## config.mk

```make
export PLATFORM = asap7
export DESIGN_NAME = ebus_diag_seq
export DESIGN_NICKNAME = d
export VERILOG_FILES = /design/src/rtl/ebus_diag_pkg.sv /design/src/rtl/diag_rr_arb2.sv /design/src/rtl/ebus_diag_seq.sv
export SDC_FILE = /design/constraint.sdc
export NUM_CORES = 1
export LEC_CHECK = 0
export BUFFER_PORTS_ARGS = -buffer_cell BUFx2_ASAP7_75t_R
export CAP_MARGIN = 5
export CORE_MARGIN = 0.5
export CORE_UTILIZATION = 55
export CORNER = TC
export CTS_BUF_LIST = BUFx4_ASAP7_75t_R
export DETAILED_ROUTE_END_ITERATION = 10
export GPL_TIMING_DRIVEN = 0
export MAX_ROUTING_LAYER = M5
export PLACE_DENSITY = 0.81
export SLEW_MARGIN = 10
export SYNTH_ARGS = -nofsm -noshare
export SYNTH_HDL_FRONTEND = slang
export SYNTH_SLANG_ARGS = --single-unit
```

## constraint.sdc

```tcl
# times in ps, capacitances in fF
create_clock -name clk -period 580 [get_ports clk]
set_input_delay 116 -clock clk [delete_from_list [all_inputs] [get_ports clk]]
set_output_delay 116 -clock clk [all_outputs]
set_load 3 [all_outputs]
```

## src/rtl/ebus_diag_pkg.sv

```systemverilog
// Shared types and helpers for the EBUS diagnostic-function sequencer.
package ebus_diag_pkg;

  localparam int DIAG_CNT_W = 4;

  typedef enum logic [2:0] {
    ST_IDLE   = 3'd0,
    ST_SETUP  = 3'd1,
    ST_STROBE = 3'd2,
    ST_HOLD   = 3'd3,
    ST_DONE   = 3'd4
  } diagSeqState_t;

  typedef bit [0:6] diagFunc_t;

  // Diag codes 100-177 (ds[0] set) are reads; 000-077 are writes.
  function automatic logic isReadFunc(input diagFunc_t f);
    return f[0];
  endfunction

endpackage

```

## src/rtl/diag_rr_arb2.sv

```systemverilog
// Two-input round-robin arbiter: combinational one-hot grant, pointer moves
// to the other requester whenever a grant is accepted.
module diag_rr_arb2 (
  input  logic       clk,
  input  logic       rst_n,
  input  logic [0:1] i_valid,
  input  logic       i_accept,
  output logic [0:1] o_grant
);

  // r_ptr = 0: requester 0 has priority; r_ptr = 1: requester 1 has priority.
  logic r_ptr;

  always_comb begin
    o_grant = 2'b00;
    if (!r_ptr) begin
      o_grant[0] = i_valid[0];
      o_grant[1] = i_valid[1] & ~i_valid[0];
    end else begin
      o_grant[1] = i_valid[1];
      o_grant[0] = i_valid[0] & ~i_valid[1];
    end
  end

  always_ff @(posedge clk or negedge rst_n) begin
    if (!rst_n) begin
      r_ptr <= 1'b0;
    end else if (i_accept && (|o_grant)) begin
      r_ptr <= o_grant[0];
    end
  end

endmodule

```

## src/rtl/ebus_diag_seq.sv

```systemverilog
// EBUS diag-function sequencer: arbitrates two requesters and drives ds/data/strobe
// with programmable setup, strobe and hold. Optional parity check: EBUS_DIAG_PARITY_EN.
module ebus_diag_seq
  import ebus_diag_pkg::*;
#(
  parameter int SETUP_CYC  = 2,
  parameter int STROBE_CYC = 4,
  parameter int HOLD_CYC   = 2
) (
  input  logic        clk,
  input  logic        rst_n,
  input  logic [0:1]  req_valid,
  input  logic [0:6]  req_func0,
  input  logic [0:6]  req_func1,
  input  logic [0:35] req_wdata0,
  input  logic [0:35] req_wdata1,
  output logic [0:1]  req_ready,
  output logic [0:1]  resp_valid,
  output logic [0:35] resp_data,
  output logic        resp_par_err,
  output logic        busy,
  output logic [0:6]  ebus_ds,
  output logic        ebus_diag_strobe,
  output logic        ebus_drive,
  output logic [0:35] ebus_data_out,
  input  logic [0:35] ebus_data_in,
  input  logic        ebus_par_in
);

  localparam logic [DIAG_CNT_W-1:0] SETUP_LD  = DIAG_CNT_W'((SETUP_CYC  > 0) ? SETUP_CYC  - 1 : 0);
  localparam logic [DIAG_CNT_W-1:0] STROBE_LD = DIAG_CNT_W'((STROBE_CYC > 0) ? STROBE_CYC - 1 : 0);
  localparam logic [DIAG_CNT_W-1:0] HOLD_LD   = DIAG_CNT_W'((HOLD_CYC   > 0) ? HOLD_CYC   - 1 : 0);

  diagSeqState_t         r_state, w_state_next;
  logic [DIAG_CNT_W-1:0] r_cnt, w_cnt_next;
  logic                  r_start, w_start_next;
  logic                  w_accept;
  logic [0:1]            w_grant;

  diagFunc_t             r_func;
  logic [0:35]           r_wdata;
  logic                  r_owner;
  logic [0:35]           r_rdata;

  logic [0:1]            r_req_ready;
  logic [0:1]            r_resp_valid;
  logic [0:35]           r_resp_data;
  logic                  r_busy;
  logic [0:6]            r_ds;
  logic                  r_strobe;
  logic                  r_drive;
  logic [0:35]           r_data_out;

  logic                  w_phase_next;
  logic                  w_done_next;
  logic                  w_cap_en;
  logic [0:35]           w_rd_src;

  diag_rr_arb2 u_arb (
    .clk      (clk),
    .rst_n    (rst_n),
    .i_valid  (req_valid),
    .i_accept (w_accept),
    .o_grant  (w_grant)
  );

  // r_start marks the accept cycle (req_ready high, ds still 0) so the grant
  // is separated from the first SETUP cycle without adding a visible state.
  always_comb begin
    w_state_next = r_state;
    w_cnt_next   = r_cnt;
    w_start_next = 1'b0;
    w_accept     = 1'b0;
    unique case (r_state)
      ST_IDLE: begin
        if (r_start) begin
          if (SETUP_CYC == 0) begin
            w_state_next = ST_STROBE;
            w_cnt_next   = STROBE_LD;
          end else begin
            w_state_next = ST_SETUP;
            w_cnt_next   = SETUP_LD;
          end
        end else if (|req_valid) begin
          w_accept     = 1'b1;
          w_start_next = 1'b1;
        end
      end
      ST_SETUP: begin
        if (r_cnt == '0) begin
          w_state_next = ST_STROBE;
          w_cnt_next   = STROBE_LD;
        end else begin
          w_cnt_next = r_cnt - 1'b1;
        end
      end
      ST_STROBE: begin
        if (r_cnt == '0) begin
          if (HOLD_CYC == 0) begin
            w_state_next = ST_DONE;
          end else begin
            w_state_next = ST_HOLD;
            w_cnt_next   = HOLD_LD;
          end
        end else begin
          w_cnt_next = r_cnt - 1'b1;
        end
      end
      ST_HOLD: begin
        if (r_cnt == '0) begin
          w_state_next = ST_DONE;
        end else begin
          w_cnt_next = r_cnt - 1'b1;
        end
      end
      ST_DONE: begin
        w_state_next = ST_IDLE;
        if (|req_valid) begin
          w_accept     = 1'b1;
          w_start_next = 1'b1;
        end
      end
      default: w_state_next = ST_IDLE;
    endcase
  end

  always_ff @(posedge clk or negedge rst_n) begin
    if (!rst_n) begin
      r_state <= ST_IDLE;
      r_cnt   <= '0;
      r_start <= 1'b0;
    end else begin
      r_state <= w_state_next;
      r_cnt   <= w_cnt_next;
      r_start <= w_start_next;
    end
  end

  assign w_phase_next = (w_state_next == ST_SETUP) || (w_state_next == ST_STROBE) ||
                        (w_state_next == ST_HOLD);
  assign w_done_next  = (w_state_next == ST_DONE);
  assign w_cap_en     = (r_state == ST_STROBE) && (r_cnt == '0);
  // With no hold phase the capture and completion share one edge, so bypass.
  assign w_rd_src     = (r_state == ST_STROBE) ? ebus_data_in : r_rdata;

  always_ff @(posedge clk or negedge rst_n) begin
    if (!rst_n) begin
      r_func       <= '0;
      r_wdata      <= '0;
      r_owner      <= 1'b0;
      r_rdata      <= '0;
      r_req_ready  <= '0;
      r_resp_valid <= '0;
      r_resp_data  <= '0;
      r_busy       <= 1'b0;
      r_ds         <= '0;
      r_strobe     <= 1'b0;
      r_drive      <= 1'b0;
      r_data_out   <= '0;
    end else begin
      r_req_ready <= w_accept ? w_grant : 2'b00;
      if (w_accept) begin
        r_func  <= w_grant[0] ? req_func0 : req_func1;
        r_wdata <= w_grant[0] ? req_wdata0 : req_wdata1;
        r_owner <= w_grant[1];
      end
      if (w_cap_en) begin
        r_rdata <= ebus_data_in;
      end
      r_ds       <= w_phase_next ? r_func : '0;
      r_drive    <= w_phase_next && !isReadFunc(r_func);
      r_data_out <= (w_phase_next && !isReadFunc(r_func)) ? r_wdata : '0;
      r_strobe   <= (w_state_next == ST_STROBE);
      r_busy     <= (w_state_next != ST_IDLE);
      r_resp_valid <= w_done_next ? {~r_owner, r_owner} : 2'b00;
      if (w_done_next && isReadFunc(r_func)) begin
        r_resp_data <= w_rd_src;
      end
    end
  end

`ifdef EBUS_DIAG_PARITY_EN
  logic r_par_cap;
  logic r_par_err;
  logic w_par_src;

  assign w_par_src = (r_state == ST_STROBE) ? ebus_par_in : r_par_cap;

  // Odd parity over data plus parity bit is the good case.
  always_ff @(posedge clk or negedge rst_n) begin
    if (!rst_n) begin
      r_par_cap <= 1'b0;
      r_par_err <= 1'b0;
    end else begin
      if (w_cap_en) begin
        r_par_cap <= ebus_par_in;
      end
      r_par_err <= w_done_next && isReadFunc(r_func) && ~(^{w_rd_src, w_par_src});
    end
  end

  assign resp_par_err = r_par_err;
`else
  logic w_unused_par;
  assign w_unused_par = ebus_par_in;
  assign resp_par_err = 1'b0;
`endif

  assign req_ready        = r_req_ready;
  assign resp_valid       = r_resp_valid;
  assign resp_data        = r_resp_data;
  assign busy             = r_busy;
  assign ebus_ds          = r_ds;
  assign ebus_diag_strobe = r_strobe;
  assign ebus_drive       = r_drive;
  assign ebus_data_out    = r_data_out;

endmodule

```

==> out/metrics.yaml, run 1 <==
status: "completed"
drt-total-wl_um: 2250
hold_buffers: 0
layout-drive-gt1-share_pct: 35.8
reg2reg_depth: 5
rows: 53
numCtsBuffers: 17
synthCells: 741
max-slew-margin-rel_pct: 59.3
htreeDepth: 4
cts-root-buf: "BUFx4"
crit_required_ps: 649
rsz0062_at_grt: "no"
finalHoldViolations: 0
final.min_clock_period_ps: 307
fmax_mhz: 3260
wl_per_cell_um: 1.78
fin_util_pct: 71.0
setup_viol: 0
maxSlewViolCount: 0
yosys_register_bits: 175
die-area_um2: 241
r2r_start: "r_cnt[0]$_DFFE_PN0P_"
cts-resized-gates: 0
fin_worst_skew_ps: 5.28
fin_cells: 1266
synth.distinct_cells: 28
m2Wirelength_um: 758
nets: 1274
m4_wirelength_um: 256
synth_area_um2: 116
start_kind: "flip-flop"
maxCapViolCount: 0
vias: 8215
drt_pass1_iterations: 4
rr_endpoint: "ebus_data_out[24]$_DFF_PN0_"
grt_start_max_net_pins: 67
antennaDiodeCount: 0
tightest_slew_ps: 130
die_h_um: 15.5
rrSetupSlack_ps: 273
routabilityCongestion: 0.625
detail_route.drc_violations: 0
critPathKind: "flip-flop to flip-flop"
start_util_pct: 56.1
die_x_um: 15.5
portBuffers: 211
end_kind: "flip-flop"
avgSynthCellArea_um2: 0.156
power_leakage_uw: 0.0919
core_um2: 206
ant_nets: 0
cp_max_fo: 10
ir_worst_vdd_mv: 3.30
dp_hpwl_um: 1700
via_per_inst: 6.49
cts_tree: "built"
crit_chain: "AND4x2 -> AOI221x1 -> NAND2x2 -> BUFx6f -> NOR2x1"
min_period_over_period_pct: 52.9
grt_pass1_wl_um: 3680
insertion_delay_ps: 76
cts.sinks: 175
synthToLayoutAreaGrowth_pct: 26.5
overflow: 0
io_pins: 214
drt_iter0_markers: 246
holdCritPathClass: "input port to asynchronous set/reset pin"
grt_usage_pct: 15.3
setup-tns-final_ps: 0
power.density_nw_per_um2: 11100
clk_pin_slew_worst_paths_ps: 30
cts_buffer_depth: 2
slowest_delay_ps: 82
first_global_vias: 7838
yosysSeqAreaShare_pct: 57.3
yosysWarnings: 1
wl_m3_um: 1100
critPathSlowestCell: "DFFASRHQNx1"
arrival_ps: 376
dp.cells: 1234
cts_setup_buffers: 0
## layer usage
metal	track usage (%)	part of all wire, %
M2	27.0	34
M3	22.9	49
M4	3.54	11
M5	4.89	6.0
M6	-	0
M7	-	0
## where the power goes
part / internal [µW] / switching (µW) / total [µW] / leakage [µW]
Combinational: 346 / 414 / 760 / 0.0584
Clock: 66.1 / 133 / 199 / 0.00363
Sequential: 568 / 106 / 674 / 0.0299
Total: 980 / 653 / 1630 / 0.0919
## worst max path at each step
stage / from / endpoint / slack, ps / depth (start not counted)
global route: r_cnt[0]$_DFFE_PN0P_ / ebus_data_out[22]$_DFF_PN0_ / 262 / 5
floorplan: req_valid[1] / r_wdata[10]$_DFFE_PN0P_ / 278 / 6
global placement: rst_n / resp_data[16]$_DFFE_PN0P_ / 149 / 1
finish: r_cnt[0]$_DFFE_PN0P_ / ebus_data_out[24]$_DFF_PN0_ / 273 / 5
CTS: resp_data[31]$_DFFE_PN0P_ / resp_data[31] / 273 / 2
detailed placement: req_valid[1] / r_wdata[14]$_DFFE_PN0P_ / 220 / 7
## Yosys cell counts (all sizes together)
library cell	n	area [µm²]
AND2	7	0.612
AND3	3	0.262
AND4	2	0.219
AND5	36	4.20
AO21	83	7.26
AO221	2	0.292
AO32	1	0.117
AOI21	36	4.20
AOI221	1	0.204
BUF	64	5.18
DFFASRHQN	175	66.3
INV	98	4.29
NAND2	50	4.43
NOR2	80	7.00
NOR3	1	0.160
OA21	49	5.00
OA211	47	5.48
OAI21	1	0.117
OR4	1	0.102
OR5	1	0.117
TIEHI	1	0.0437
TIELO	1	0.0437
XNOR2	1	0.160
## state kept, by name, indices dropped and copies added (netlist names)
signal and flops:
r_cnt 4, ebus_diag_strobe 1, u_arb.r_ptr 1, r_func 7, resp_valid 2, r_start 1
ebus_data_out 36, ebus_ds 7, r_wdata 36, resp_data 36, busy 1, r_owner 1
r_state 3, req_ready 2, ebus_drive 1, r_rdata 36
## metrics by stage
stage                     area, µm²  total power (µW)  hold WS (ps)  setup slack, ps
after global routing            147              1690          40.1              262
after CTS                       147              1640          46.2              273
after floorplan                 123              1270          56.2              278
after global placement          142              1430          58.1              149
final                           147              1630          41.9              273
after detailed placement        143              1450          58.3              220
## logic make-up (layout without fill, tap and decap cells)
group,count (synthesis),in the layout,share of synthesized area (%)
buf+inv,162,407,8.17
compound gates,220,220,19.6
simple gates,181,181,14.8
xor+xnor,1,1,0.138
other cells,2,176,0.0755
flops,175,175,57.3
## final cells by class
type                            instances  area, µm²
Tie cell                              176       7.70
Clock inverter                         15       1.98
Tap cell                              106       3.09
Fill cell                            1134       59.8
Inverter                               98       4.29
Timing Repair Buffer                  213       16.3
Multi-Input combinational cell        402       39.9
Sequential cell                       175       66.3
Clock buffer                           17       1.74
Buffer                                 64       5.18
## layout by cell type (no fill, tap or decap), drive strengths merged
master,n
AOI21,36
AND4,2
XNOR2,1
AO221,2
NOR3,1
OA21,49
OR4,1
OR5,1
OA211,47
TIELO,1
AO32,1
INV,110
DFFASRHQN,175
TIEHI,175
OAI21,1
AND5,36
AOI221,1
CKINVDC,3
AO21,83
BUF,294
NOR2,80
AND2,7
NAND2,50
AND3,3
## worst max-delay path: cells and delay by family (launching register included)
family	cells	cell delay, ps
compound gates	1	48
buf+inv	1	37
flops	1	82
simple gates	3	124
Note: power is estimated with default switching activity, not from simulation.
==> inputs of run 2 (changes only) <==
--- a/config.mk
+++ b/config.mk
@@ -5,6 +5,7 @@
 export SDC_FILE = /design/constraint.sdc
 export NUM_CORES = 1
 export LEC_CHECK = 0
+export ABC_AREA = 1
 export BUFFER_PORTS_ARGS = -buffer_cell BUFx2_ASAP7_75t_R
 export CAP_MARGIN = 5
 export CORE_MARGIN = 0.5
==> constraint.sdc (replaced) <==
# times in ps, capacitances in fF
create_clock -name clk -period 310 [get_ports clk]
set_input_delay 62 -clock clk [delete_from_list [all_inputs] [get_ports clk]]
set_output_delay 62 -clock clk [all_outputs]
set_load 3 [all_outputs]
==> run 2 against run 1 <==
Area after synthesis rose by 5.9%; wire length fell by 3.2%; sequential cell count did not move; maximum frequency rose by 1.5%; hold slack got worse by 36 ps; combinational power rose by 110%; clock power rose by 91%; sequential power rose by 85%; largest cell class unchanged; largest power group unchanged.
==> out/metrics.yaml, run 2 <==
setup_slack_ps: 7.85
holdCritPathClass: "input port to asynchronous set/reset pin"
synth_top_cell_area_share_pct: 54.1
cp_max_fo: 10
rows: 55
wl_per_cell_um: 1.57
synth.most_common_cell: "DFFASRHQNx1"
cts_tree: "built"
synthToLayoutAreaGrowth_pct: 27.0
power.density_nw_per_um2: 20900
routabilityCongestion: 0.597
cts.sinks: 175
synth_area_um2: 123
portBuffers: 211
drt-total-wl_um: 2180
start_kind: "flip-flop"
setup_viol: 0
arrival_ps: 360
start_util_pct: 55.6
avgSynthCellArea_um2: 0.147
cts-root-buf: "BUFx4"
io_pins: 214
fmax_mhz: 3310
synth.distinct_cells: 25
place_ws_ps: -32.1
numCtsBuffers: 17
critPathKind: "flip-flop to flip-flop"
grt_usage_pct: 14.0
grt_pass1_wl_um: 3500
nets: 1390
wl_m3_um: 1060
die-area_um2: 254
ant_nets: 0
setup-tns-final_ps: 0
ir_worst_vdd_mv: 5.78
end_kind: "flip-flop"
crit_required_ps: 367
insertion_delay_ps: 78
htreeDepth: 4
first_global_vias: 7610
cts_buffer_depth: 2
yosysWarnings: 1
via_per_inst: 5.87
min_period_over_period_pct: 97.5
vias: 8132
core_um2: 221
fin_worst_skew_ps: 6.76
power_leakage_uw: 0.103
slowest_delay_ps: 63
holdWs_ps: 5.79
layout-drive-gt1-share_pct: 33.3
dp_hpwl_um: 1680
die_h_um: 15.9
overflow: 0
drt_pass1_iterations: 4
drt_iter0_markers: 146
finalHoldViolations: 0
final.min_clock_period_ps: 302
synth_area_leader_cell: "DFFASRHQNx1"
maxSlewViolCount: 0
final_common_cell: "BUFx2"
yosysSeqAreaShare_pct: 54.1
yosys_most_used_dff: "DFFASRHQNx1"
crit_chain: "BUFx4f -> NAND2x2 -> AND2x2 -> INVx1 -> AOI21x1 -> OAI21x1 -> BUFx6f -> BUFx12f -> NOR2x2"
synthCells: 832
synth_area_leaders: "DFFASRHQNx1 54%, NOR2x1 11%, AO21x1 8.8%"
synth_commonest_cells: "175 x DFFASRHQNx1, 154 x NOR2x1, 124 x AO21x1"
async_flop_share_pct: 100
power_uw: 3260
die_x_um: 15.9
tightest_slew_ps: 133
rsz0062_at_grt: "yes"
m2Wirelength_um: 767
detail_route.drc_violations: 0
grt_start_max_net_pins: 69
critPathSlowestCell: "DFFASRHQNx1"
max-slew-margin-rel_pct: 58.4
antennaDiodeCount: 0
yosys_register_bits: 175
maxCapViolCount: 0
layout_common_cells: "257 x BUFx2, 175 x DFFASRHQNx1, 175 x TIEHIx1"
status: "completed"
clk_pin_slew_worst_paths_ps: 30
m4_wirelength_um: 259
## run 2: changes by cell type after synthesis, moves of 11 or more
cell and change:
INVx1 +13, NOR2x1 +74, AND2x2 +47, AO21x1 +41, AND5x1 -36, OAI21x1 +11, OA211x2 -47, OA21x2 -13
## run 2: path summary, 6_finish.rpt
kind	end	from	cells after the start	slack, ps
max in group asynchronous	ebus_data_out[18]$_DFF_PN0_	rst_n	3	191
min in group clk	r_rdata[5]$_DFFE_PN0P_	ebus_data_in[5]	2	6
setup / recovery	ebus_data_out[7]$_DFF_PN0_	r_state[0]$_DFF_PN0_	9	8
setup reg to reg	ebus_data_out[7]$_DFF_PN0_	r_state[0]$_DFF_PN0_	9	8
hold reg to reg	ebus_data_out[12]$_DFF_PN0_	r_wdata[12]$_DFFE_PN0P_	1	55
hold / removal	ebus_ds[0]$_DFF_PN0_	rst_n	2	6
## run 2: per-layer routing
metal  global-route usage, %  vias to the layer above  part of all wire (%)
M1                         -                     3255                     -
M2                      24.8                     4304                    35
M3                      20.9                      464                    49
M4                      4.03                      109                    12
M5                      3.48                        0                   4.3
M6                         -                        0                     0
M7                         -                        -                     0
## run 2: where the power goes
part           switching (µW)  leakage, µW  internal, µW  total, µW
Combinational             897       0.0691           732       1630
Sequential                173       0.0304          1080       1250
Clock                     251      0.00378           130        381
## run 2: metrics by stage
stage               area [µm²]  instances  utilization [%]
CTS                        154       1367             70.0
finish                     156       1386             70.7
global route               156       1386             70.7
global placement           149       1327             67.5
detailed placement         150       1329             67.9
floorplan                  130       1006                -
## run 2: critical path: cells and delay by family (launching register included)
family / cells / cell delay [ps]
buf+inv: 4 / 103
flops: 1 / 63
simple gates: 3 / 59
compound gates: 2 / 49
## run 2: layout make-up
class,instances,area (µm²)
fillers,1213,64.7
clock inverters,14,1.97
repair buffers,238,18.3
multi-input cells,498,47.4
well taps,110,3.21
plain buffers,45,4.11
inverters,112,4.91
clock buffers,18,1.84
tie cells,176,7.70
flip-flops and latches,175,66.3
## run 2: timing repair
action                     CTS  global route
setup endpoints to repair   73            31
setup buffers                5             5
resized for setup            8             1
hold buffers                 1            14
pin swaps                    1             0
hold endpoints to repair    22            14
## run 2: logic make-up after synthesis
family	Yosys count	share of synthesized area, %
AOI/OAI and AO/OA	212	16.8
xor gates and xnor gates	3	0.392
buffers and inverters	157	7.25
DFF	175	54.1
other	2	0.0713
and+or+nand+nor	283	21.4
